==> src/rtl/generator_uzoraka.sv <==
// ============================================================================
//  Module      : generator_uzoraka
//  Description : Exhaustive stimulus-and-capture engine for an N-input gate;
//                sweeps all vectors, builds the truth table, flags mismatch.
//  Revision    : 1.0
// ============================================================================
`default_nettype none

module generator_uzoraka #(
  parameter int N    = 2,
  parameter int HOLD = 2,
  parameter int GRAY = 0
) (
  input  logic              clk,
  input  logic              rst_n,
  input  logic              start,
  input  logic [2**N-1:0]   ocekivano,
  input  logic              dut_izlaz,
  output logic [N-1:0]      uzorak,
  output logic [2**N-1:0]   tablica,
  output logic              busy,
  output logic              done,
  output logic              greska
);

  localparam int c_tab_w = 2**N;
  localparam int c_cnt_w = (HOLD > 1) ? $clog2(HOLD) : 1;
  localparam logic [c_cnt_w-1:0] c_cnt_last = c_cnt_w'(HOLD - 1);
  localparam logic [N-1:0]       c_i_last   = '1;

  typedef enum logic [1:0] {
    S_IDLE = 2'd0,
    S_RUN  = 2'd1,
    S_DONE = 2'd2
  } state_t;

  state_t               r_state, w_state_n;
  logic [N-1:0]         r_i, w_i_n;
  logic [c_cnt_w-1:0]   r_cnt, w_cnt_n;
  logic [N-1:0]         r_uzorak, w_uzorak_n;
  logic [c_tab_w-1:0]   r_tablica, w_tablica_n;
  logic                 r_busy, w_busy_n;
  logic                 r_done, w_done_n;
  logic                 r_greska, w_greska_n;

  // Sweep index to driven vector: identity or reflected Gray code.
  function automatic logic [N-1:0] f_vector(input logic [N-1:0] idx);
    if (GRAY != 0) return idx ^ (idx >> 1);
    else           return idx;
  endfunction

  always_ff @(posedge clk) begin
    if (!rst_n) begin
      r_state   <= S_IDLE;
      r_i       <= '0;
      r_cnt     <= '0;
      r_uzorak  <= '0;
      r_tablica <= '0;
      r_busy    <= 1'b0;
      r_done    <= 1'b0;
      r_greska  <= 1'b0;
    end else begin
      r_state   <= w_state_n;
      r_i       <= w_i_n;
      r_cnt     <= w_cnt_n;
      r_uzorak  <= w_uzorak_n;
      r_tablica <= w_tablica_n;
      r_busy    <= w_busy_n;
      r_done    <= w_done_n;
      r_greska  <= w_greska_n;
    end
  end

  always_comb begin
    w_state_n   = r_state;
    w_i_n       = r_i;
    w_cnt_n     = r_cnt;
    w_uzorak_n  = r_uzorak;
    w_tablica_n = r_tablica;
    w_busy_n    = r_busy;
    w_done_n    = r_done;
    w_greska_n  = r_greska;

    case (r_state)
      S_IDLE, S_DONE: begin
        if (start) begin
          w_state_n   = S_RUN;
          w_i_n       = '0;
          w_cnt_n     = '0;
          w_uzorak_n  = f_vector('0);
          w_tablica_n = '0;
          w_busy_n    = 1'b1;
          w_done_n    = 1'b0;
          w_greska_n  = 1'b0;
        end
      end

      S_RUN: begin
        if (r_cnt == c_cnt_last) begin
          // Indexed by vector value so Gray sweeps yield the binary-order table.
          w_tablica_n[r_uzorak] = dut_izlaz;
          if (r_i == c_i_last) begin
            w_state_n  = S_DONE;
            w_busy_n   = 1'b0;
            w_done_n   = 1'b1;
            w_uzorak_n = '0;
            w_greska_n = (w_tablica_n != ocekivano);
          end else begin
            w_i_n      = r_i + N'(1);
            w_uzorak_n = f_vector(r_i + N'(1));
            w_cnt_n    = '0;
          end
        end else begin
          w_cnt_n = r_cnt + c_cnt_w'(1);
        end
      end

      default: begin
        w_state_n = S_IDLE;
      end
    endcase
  end

  assign uzorak  = r_uzorak;
  assign tablica = r_tablica;
  assign busy    = r_busy;
  assign done    = r_done;
  assign greska  = r_greska;

endmodule

`default_nettype wire

==> config.mk <==
export PLATFORM = asap7
export DESIGN_NAME = generator_uzoraka
export DESIGN_NICKNAME = d
export VERILOG_FILES = /design/src/rtl/generator_uzoraka.sv
export SDC_FILE = /design/constraint.sdc
export NUM_CORES = 1
export LEC_CHECK = 0
export BUFFER_PORTS_ARGS = -buffer_cell BUFx4_ASAP7_75t_R
export CAP_MARGIN = 20
export CORE_UTILIZATION = 43
export CORNER = TC
export CTS_CLUSTER_SIZE = 14
export DETAILED_ROUTE_END_ITERATION = 7
export PLACE_DENSITY = 0.65
export SLEW_MARGIN = 20
export SYNTH_ARGS = -nofsm -noshare
export SYNTH_HDL_FRONTEND = slang
export SYNTH_SLANG_ARGS = --single-unit
export TNS_END_PERCENT = 20
==> constraint.sdc <==
# times in ps, capacitances in fF
create_clock -name clk -period 292 [get_ports clk]
set_input_delay 14.6 -clock clk [delete_from_list [all_inputs] [get_ports clk]]
set_output_delay 14.6 -clock clk [all_outputs]
set_load 2 [all_outputs]
Word level (Yosys, flattened, before mapping)
Index checks and enable logic that the tools add are counted.

Word-level logic and storage cells: 60. Bits in registers: 14. Input bits: 8.

$add $sub $neg: 2. Eq/ne operators: 8. Reduce and logical (&&, ||, !) cells: 9. $lt $le $gt $ge: 2. Muxes and demuxes: 31.

Operators by type and width (count): 2-bit 2-to-1 mux (8); 2-bit case mux with 2 select lines (3); 1-bit 2-to-1 mux (11); 4-bit 2-to-1 mux (2); 2-bit != test, second input constant (4); 1-bit case mux with 2 select lines (4); 4-bit case mux with 2 select lines (1); 4-bit AND reduction (2); 3-bit AND reduction (2); 4-bit bitwise mux (1); 2-bit equality test, second input constant (2); 4-bit != test (1); 2-bit by 3-bit less-than comparator with 1-bit output, second input constant (1); 2-bit by 1-bit adder with 2-bit output, second input constant (1); 1-bit demux with 2-bit select (1); 2-bit by 1-bit equality test with 1-bit output, second input constant (1); 2-bit by 1-bit greater-or-equal comparator with 1-bit output, second input constant (1); 2-bit logical NOT (1); 2-bit AND reduction (1); 2-bit nonzero test (1); 2-bit OR reduction (1); 1-bit adder, second input constant (1); 1-bit logical AND (1).

Logic depth before layout (Yosys ltp)
Gate-level depths: netlist (run 1).

Word-level depth: 9. Gate-level depth with buffers: 6. Gate-level depth less buffers: 5.

Least setup slack after synthesis (run 1)
No wires, ideal clock.

Kind: register to register. Start: register r_state[0]. End: register r_greska (netlist: greska). Arrival time: 203.2 ps. Period minus slack after synthesis: 223.5 ps. Library setup time: 20.3 ps. Setup slack: 68.5 ps. Stages on the path, launching flop included: 6. Required time: 271.7 ps. Cell sequence: DFFHQNx1 AND2x4 AO31x2 AND2x4 OR3x1 NAND2x2.

Cells in the longest elaborated chain, start to end: 4. Elaborated cells on any way between the ends: 10.

RTL lines: start: declaration (RTL line 37) `state_t r_state, w_state_n;`; start signal: assignment (RTL line 63) `r_state <= w_state_n;`; 2-bit equality test / 2-bit logical NOT (equally long branches) (RTL line 84) `case (r_state)`; 2-bit OR reduction (RTL line 84); 2-bit != test (no line) / 2-bit nonzero test (equally long branches); 4-bit AND reduction (no line); end signal: assignment (RTL line 70) `r_greska <= w_greska_n;`; end: declaration (RTL line 44) `logic r_greska, w_greska_n;`.

Several ways; a longest one is shown, not always the timed one. A chain may end at the register's enable or synchronous reset.

Worst setup path after layout (run 1)
Start: register r_uzorak[1] (netlist: uzorak[1]). End: register r_greska (netlist: greska).

Cells in the longest elaborated chain, start to end: 9. Elaborated cells on any way between the ends: 10.

RTL lines: start: declaration (RTL line 40) `logic [N-1:0] r_uzorak, w_uzorak_n;`; start signal: assignment (RTL line 66) `r_uzorak <= w_uzorak_n;`; 2-bit by 3-bit less-than comparator with 1-bit output (implied by the code) / 2-bit by 1-bit greater-or-equal comparator with 1-bit output (equally long branches) (RTL line 101) `w_tablica_n[r_uzorak] = dut_izlaz;`; 1-bit logical AND (implied by the code) (RTL line 101); 1-bit 2-to-1 mux (implied by the code) (RTL line 101); 1-bit demux with 2-bit select * (RTL line 101); 4-bit bitwise mux * (RTL line 101); 4-bit != test * (RTL line 107) `w_greska_n = (w_tablica_n != ocekivano);`; 1-bit 2-to-1 mux * (RTL line 102) `if (r_i == c_i_last) begin`; 1-bit 2-to-1 mux * (RTL line 99) `if (r_cnt == c_cnt_last) begin`; 1-bit case mux with 2 select lines * (RTL line 84).

Mark *: on every way between the ends. The rest lies on a longest branch, timed or not. The select of a mux whose other input is x is not followed.

==> results.md, run 1 <==
- First-pass GRT wire length: 383 microns
- DRT Pass-1 Iters: 3
- PD cells: 7040 nW/um^2
- Leak: 14.0 nW
- Number of top-level pins: 17
- Dpl cell area: ~16 sq um
- Max-slew violation count: 0
- Chip width: about 7.6 microns
- Unrepaired setup endpoints after global routing: no
- WL final: 229 microns
- Core Rows: 20
- Post-layout nets: ~130
- Setup Viol. Count Final: 0
- H-tree Lvls: 1
- Post_cts resized: 0
- Synth Area per Inst: 0.130 sq um
- Share of layout cells above drive strength 1: 42.7%
- Startpoint Class: flop
- Number of global-route vias before repair: 880
- Area Overhead vs Synth: 19.4%
- Starting Density: 44.6%
- WP data required: 332 ps
- Clock Sinks: 14
- Crit-path max cell delay: 98 ps
- Commonest non-fill, non-tap cell in the layout: BUFx4
- Die ar.: 57.0 sq um
- Critical path capture point type: flop
- Hold_buf cts: 0
- Clock latency on the worst-skew pair: 42 ps
- Final core occ: 53.2%
- CTS Buf Count: 3
- CTS tree: built
- Seq cells post-synth: 14
- DRC: 0
- Via-per-instance ratio: 5.80
- CTS root buf: BUFx2
- Hold_ws: 3.37 ps
- Status: finished, final reports clean
- Predominant post-synthesis flop cell: DFFHQNx1
- Tot GR Track Use: 5.12%
- Final setup skew: 3.21 ps
- Routed Antenna Nets: 0
- Commonest non-fill, non-tap cells in the layout: 16 x BUFx4, 14 x INVx1, 14 x DFFHQNx1
- Gr ovfl total: 0
- Port Buf Inserts: 16
- Largest cells by area after synthesis: DFFHQNx1 31%, AO211x2 11%, OA21x2 7.7%
- Post-CTS Repair Setup Buffers: 0
- Post-synth top area share: 30.8%
- Max Freq: 4.23 GHz
- Total Power: 0.111 mW
- Worst VDD drop: 2.69 mV
- Worst slew pin tran: 105 ps
- Ys Warns: 1
- Synth area leader: DFFHQNx1
- Final min period: 236 ps
- Crit Path Category: flop to flop
- Vias: 911
- Routability-driven placement congestion ratio: 0.464
- Final Hold Viols: 0
- Max-cap violations: 0
- Worst-path fanout max: 11
- Setup TNS: 0 ps
- CTS Buffer Depth: 2
- Hold WC Path Type: primary input to flop
- Synth async-reset ratio: 0%
- Seq/Total Area, Yosys: a little under a third
- Worst EP arrival: roughly 280 ps
- Clock transition at path regs: around 25 ps
- Syn nets: 110
- Initial drt markers: 15
- Headroom to the max-slew limit: 67.3%
- Fin crit share: 80.9%
- Routed WL per cell: 1.46 microns
- # diodes: 0
- Die Y: 7.55 microns
- Cell count after synthesis: 102
- Synth unique cells: 29
- Critical-path top delay cell: DFFHQNx1
- Non-Filler Cell Area, Final: approximately 16 sq um
- Crit path cell chain: NOR3x1 > OR3x1 > AO32x1 > OAI21x1 > NAND2x2
- Dpl hpwl: 182 microns
- Pin count of the biggest net entering global routing: 13
- Netlist Area Pre-Place: 13.3 sq um
- Placeable Area: between 20 and 30 sq um
## per-layer routing
metal / wire length, microns / track usage (%) / part of all wire (%) / vias up
M1: - / - / - / 384
M2: 100 / 12.2 / 44 / 482
M3: 106 / 9.23 / 46 / 34
M4: 14 / 1.58 / 6.1 / 11
M5: 7 / 2.13 / 3.1 / 0
M6: 0 / 0 / 0 / 0
M7: 0 / 0 / 0 / -
## synthesized netlist by cell type (2+ instances only)
| master | number |
|---|---|
| AND2x2 | 3 |
| OAI21x1 | 3 |
| OR3x1 | 7 |
| OAI22x1 | 2 |
| INVx2 | 2 |
| AND4x1 | 3 |
| AND2x4 | 2 |
| OR2x2 | 3 |
| NAND2x1 | 4 |
| AO32x1 | 2 |
| NOR2x1 | 4 |
| AO21x1 | 3 |
| DFFHQNx1 | 14 |
| AND3x1 | 4 |
| BUFx6f | 2 |
| INVx1 | 14 |
| OA21x2 | 10 |
| AOI21x1 | 4 |
| AO211x2 | 6 |
## flip-flops by register name, indices dropped and copies added (netlist names)
name,flops
tablica,4
greska,1
done,1
r_cnt,1
r_state,2
r_i,2
busy,1
uzorak,2
## worst paths after layout
kind             start    endpoint  slack [ps]  cells past startpoint
max          uzorak[1]      greska          56                      5
min              start  r_state[1]           3                      3
max reg2reg  uzorak[1]      greska          56                      5
min reg2reg     greska      greska          66                      2
## where the power goes
group / leakage, nW / switching, mW / internal (mW)
Sequential: 3.09 / 0.00221 / 0.0589
Clock: 0.205 / 0.0174 / 0.0107
Combinational: 10.7 / 0.0114 / 0.0108
Total: 14.0 / 0.0310 / 0.0803
## through the flow
stage	std cells	setup slack, ps
detailed placement	154	57.0
CTS	157	55.7
floorplan	102	68.5
finish	157	55.8
global placement	154	58.3
global route	157	48.4
## worst max-delay path, delay by kind of cell (launching register included)
family	cells	cell delay (ps)
AO/OA/AOI/OAI	2	50
flip-flops	1	98
AND/OR/NAND/NOR	3	86
## cell type report
class                           count  area (sq um)
Clock buffer                        3         0.219
Fill cell                         171          13.9
Inverter                           17         0.802
Multi-Input combinational cell     67          7.92
Sequential cell                    14          4.08
Tap cell                           40          1.17
Timing Repair Buffer               16          1.63
## cells by family (layout without fill, tap and decap cells)
kind of cell | count (synthesis) | after routing | synth area share (%)
AO/OA/AOI/OAI | 33 | 33 | 34.3
flip-flops | 14 | 14 | 30.8
XOR/XNOR | 1 | 1 | 1.21
buffers and inverters | 21 | 36 | 9.46
AND/OR/NAND/NOR | 33 | 33 | 24.2
Power figures use the tool's default switching activity.
==> run 2: changes to the inputs <==
- clock period: 292 -> 230 ps (I/O delays scaled with it)
==> run 2 against run 1 <==
Register-to-register slack worse by 38 ps. Largest cell class unchanged. Clock power is 26% higher. Flip-flop and latch count stayed put. Global-route usage hardly changed. Highest routed layer unchanged.
==> results.md, run 2 (same netlist as run 1, synthesis figures left out) <==
- Status: finished, final reports clean
- Worst-path fanout max: 6 (-5)
- CTS tree: built
- Number of top-level pins: 17 (unchanged)
- Crit path cell chain: AND2x4 > AO31x2 > AND2x4 > OR3x1 > NAND2x2
- Crit-path max cell delay: 77 ps (-21 ps)
- WP data required: 263 ps (-69 ps)
- Core Rows: 20 (unchanged)
- Routability-driven placement congestion ratio: 0.459 (-1.1%)
- Post-CTS Repair Setup Buffers: 0 (unchanged)
- Routed WL per cell: 1.38 microns (-5.1%)
- M3 Usage GRT: 10.2% (+0.98 points)
- DRC: 0 (unchanged)
- Final setup skew: 3.25 ps (+0.0344 ps)
- Fin crit share: 92.5% (+12 points)
- Max-slew violation count: 0 (unchanged)
- Port Buf Inserts: 16 (unchanged)
- Share of layout cells above drive strength 1: 46.0% (+3.2 points)
- GR peak layer: M2
- Die ar.: 57.0 sq um (unchanged)
- Pin count of the biggest net entering global routing: 13 (unchanged)
- Starting Density: 44.6% (unchanged)
- Worst EP arrival: 246 ps (-30 ps)
- Commonest non-fill, non-tap cells in the layout: 16 x BUFx4, 14 x INVx1, 14 x DFFHQNx1
- CTS root buf: BUFx2
- Die Y: 7.55 microns (unchanged)
- Post_cts resized: 0 (unchanged)
- Hold WC Path Type: primary input to flop
- Post-layout nets: 134 (+5.5%)
- Area Overhead vs Synth: 24.9%
- Unrepaired setup endpoints after global routing: no
- Clock transition at path regs: 25 ps (about the same)
- Initial drt markers: 23 (+8)
- Max reg flops: 4 (unchanged)
- M2 usage: 10.9% (-1.4 points)
- First-pass GRT wire length: 387 microns (+1.0%)
- Commonest non-fill, non-tap cell in the layout: BUFx4
- Clock latency on the worst-skew pair: 42 ps (about the same)
- Worst path top cell family by delay: simple AND/OR/NAND/NOR gates
- Chip width: 7.55 microns (unchanged)
- PD cells: 8610 nW/um^2 (+22%)
- Tot GR Track Use: 5.17% (+0.050 points)
- CTS Buf Count: 3 (unchanged)
- Final min period: 213 ps (-23.6 ps)
- Max Freq: 4.70 GHz (+11%)
- Worst VDD drop: 4.07 mV (+51%)
- WL final: 227 microns (-0.87%)
- DRT Pass-1 Iters: 2 (-1)
- Final Hold Viols: 0 (unchanged)
- Hold_buf cts: 0 (unchanged)
- Number of global-route vias before repair: 920 (+4.5%)
- Crit path top cell by count: AND2x4
- Setup Viol. Count Final: 0 (unchanged)
- Headroom to the max-slew limit: 80.9% (+14 points)
- Vias: 957 (+5.0%)
- M4 Use GR: 1.80% (+0.22 points)
- Clock Sinks: 14 (unchanged)
- Setup TNS: 0 ps (unchanged)
- Buf/Inv on CP: 0 (unchanged)
- Worst slew pin tran: 61.2 ps (-43.4 ps)
- Critical-path top delay cell: DFFHQNx1
- # diodes: 0 (unchanged)
- Via-per-instance ratio: 5.84 (+0.57%)
- Dpl hpwl: 182 microns (+0.11%)
- H-tree Lvls: 1 (unchanged)
- Routed Antenna Nets: 0 (unchanged)
- Max-cap violations: 0 (unchanged)
- CTS Buffer Depth: 2 (unchanged)
- Critical path capture point type: flop
- Startpoint Class: flop
- Total Power: 0.143 mW (+28%)
- Placeable Area: 29.7 sq um (unchanged)
- Crit Path Category: flop to flop
- Gr ovfl total: 0 (unchanged)
- Leak: 15.8 nW (+12%)
==> run 2: area by class of cell <==
cell class,instances,area [sq um]
repair buffers,23,2.36
flip-flops and latches,14,4.08
clock buffers,3,0.219
fillers,164,13.2
inverters,17,0.802
well taps,40,1.17
multi-input cells,67,7.92
==> run 2: where the power goes <==
part	leakage (nW)	switching (mW)	internal (mW)	total (mW)
Clock	0.205	0.0219	0.0135	0.0354
Sequential	3.09	0.00200	0.0747	0.0767
Combinational	12.5	0.0154	0.0150	0.0303
Total	15.8	0.0392	0.103	0.143
==> run 2: path summary, 6_finish.rpt <==
| check | end | start | depth (start not counted) | slack, ps |
|---|---|---|---|---|
| max reg2reg | greska | r_state[0] | 5 | 17 |
| min | r_state[1] | start | 3 | 1 |
| min reg2reg | greska | greska | 2 | 64 |
| max | greska | r_state[0] | 5 | 17 |
==> run 2: metrics by stage <==
stage	setup WS, ps	instance area [sq um]	instances	utilization [%]	hold slack, ps
2_1_floorplan	6.50	13.3	102	-	24.3
3_3_place_gp	17.5	16.3	161	54.9	50.4
3_5_place_dp	14.9	16.3	161	54.9	50.4
4_1_cts	18.3	16.5	164	55.6	0.764
5_1_grt	13.0	16.5	164	55.6	0.0325
6_report	17.4	16.5	164	55.6	1.01
==> run 2: per-layer routing <==
layer	vias up	wire, microns
M7	-	0
M6	0	0
M5	0	8
M4	11	13
M3	32	111
M2	516	94
M1	398	-
==> run 2: worst reg2reg max path, stage by stage, from the launching register on <==
cell and delay (ps):
DFFHQNx1 77, AND2x4 35, AO31x2 22, AND2x4 22, OR3x1 36, NAND2x2 12
==> run 3: changes to the inputs <==
- clock period: 230 -> 257 ps (I/O delays scaled with it)
==> run 3 against run 2 <==
Critical path type unchanged. Combinational power is 13% lower. Critical path depth stayed put. Highest routed layer unchanged. Sequential power is 10% lower. Largest cell class unchanged. Clock skew is 0.49 ps lower.
==> results.md, run 3 (same netlist as run 1, synthesis figures left out) <==
- Commonest non-fill, non-tap cells in the layout: 16 x BUFx4, 14 x INVx1, 14 x DFFHQNx1
- Post_cts resized: 0 (unchanged)
- Worst VDD drop: 2.99 mV (-27%)
- Max Freq: 4.36 GHz (-7.2%)
- Leak: 14.9 nW (-5.9%)
- M2 wire length: 99 microns (+5.3%)
- Hold WC Path Type: primary input to flop
- Hold_buf cts: 0 (unchanged)
- Starting Density: 44.6% (unchanged)
- Port Buf Inserts: 16 (unchanged)
- Clock transition at path regs: 24 ps (about the same)
- Vias: 907 (-5.2%)
- Dpl cell area: 16.0 sq um (-2.3%)
- Setup slack, reg-to-reg: 28 ps (+10 ps)
- Startpoint Class: flop
- Setup WS pre-CTS: 24.3 ps (+9.42 ps)
- Crit Path Category: flop to flop
- Worst slew pin tran: 87.9 ps (+26.6 ps)
- CTS Buffer Depth: 2 (unchanged)
- WP data required: 287 ps (+24 ps)
- Fin crit share: 89.2% (-3.3 points)
- Final min period: 229 ps (+16.6 ps)
- Status: finished, final reports clean
- Post-CTS Repair Setup Buffers: 0 (unchanged)
- Final worst slack: 27.8 ps (+10.4 ps)
- Final Hold Viols: 0 (unchanged)
- Critical path capture point type: flop
- Worst EP arrival: 260 ps (+14 ps)
- First-pass GRT wire length: 391 microns (+1.0%)
- Non-Filler Cell Area, Final: 16.2 sq um (-2.3%)
- # diodes: 0 (unchanged)
- DRT Pass-1 Iters: 3 (+1)
- Number of top-level pins: 17 (unchanged)
- Wire length on M4: 13 microns (unchanged)
- Chip width: 7.55 microns (unchanged)
- Gr ovfl total: 0 (unchanged)
- Routed Antenna Nets: 0 (unchanged)
- Unrepaired setup endpoints after global routing: no
- DRC: 0 (unchanged)
- Pin count of the biggest net entering global routing: 13 (unchanged)
- Area Overhead vs Synth: 22.0%
- Routed WL per cell: 1.40 microns (+1.4%)
- Via-per-instance ratio: 5.63 (-3.5%)
- Max-slew violation count: 0 (unchanged)
- Top Metal Used: M5
- PD cells: 7820 nW/um^2 (-9.2%)
- Post-layout nets: 131 (-2.2%)
- Worst-path fanout max: 6 (unchanged)
- Core Rows: 20 (unchanged)
- Clock Sinks: 14 (unchanged)
- Clock latency on the worst-skew pair: 42 ps (about the same)
- CTS root buf: BUFx2
- Tot GR Track Use: 5.23% (+0.053 points)
- Share of layout cells above drive strength 1: 44.6% (-1.3 points)
- Setup TNS: 0 ps (unchanged)
- H-tree Lvls: 1 (unchanged)
- Headroom to the max-slew limit: 72.5% (-8.3 points)
- Commonest non-fill, non-tap cell in the layout: BUFx4
- Dpl hpwl: 182 microns (-0.17%)
- DR WL M3: 104 microns (-6.3%)
- Setup Viol. Count Final: 0 (unchanged)
- CTS tree: built
- Max-cap violations: 0 (unchanged)
- Routability-driven placement congestion ratio: 0.459 (unchanged)
- Die Y: 7.55 microns (unchanged)
- WL final: 226 microns (-0.44%)
- Number of global-route vias before repair: 910 (-1.1%)
- Initial drt markers: 8 (-65%)
- CTS Buf Count: 3 (unchanged)
- Placeable Area: 29.7 sq um (unchanged)
- Max reg flops: 4 (unchanged)
- Final setup skew: 2.76 ps (-0.492 ps)
- Die ar.: 57.0 sq um (unchanged)
==> run 3: changes by cell type in the layout (fill, tap and decap cells not counted), sizes merged <==
cell / delta
BUF: -3
==> run 3: worst paths after layout <==
path | endpoint | cells after the start | from
max reg2reg | greska | 5 | r_state[0]
max | greska | 5 | r_state[0]
min | r_cnt | 2 | rst_n
min reg2reg | greska | 2 | greska
==> run 3: cell type report <==
cell class,instances,area [sq um]
fill,186,13.6
tap,40,1.17
timing repair buffer,20,1.98
sequential,14,4.08
clock buffer,3,0.219
multi-input combinational,67,7.92
inverter,17,0.802
==> run 3: critical path: stages (launching register included) <==
cell      delay, ps
DFFHQNx1         76
AND2x4           35
AO31x2           31
AND2x4           28
OR3x1            36
NAND2x2          12
==> run 3: per-layer routing <==
metal  track usage, %  vias to the layer above
M7                  0                        -
M6                  0                        0
M5               2.50                        0
M4               1.65                       11
M3               9.50                       34
M2               12.1                      470
M1                  -                      392
==> run 3: stage by stage <==
step / hold slack [ps] / instances / util (%) / power [mW]
after CTS: 3.53 / 161 / 54.4 / 0.127
final: 3.54 / 161 / 54.4 / 0.126
after global routing: 1.72 / 161 / 54.4 / 0.131
after global placement: 52.2 / 158 / 53.6 / 0.0975
after detailed placement: 52.6 / 158 / 53.6 / 0.0978
after floorplan: 25.7 / 102 / - / 0.0907
==> run 3: power breakdown <==
group	internal (mW)	switching (mW)	total, mW
clock network	0.0121	0.0194	0.0315
logic	0.0127	0.0135	0.0263
registers	0.0669	0.00177	0.0687
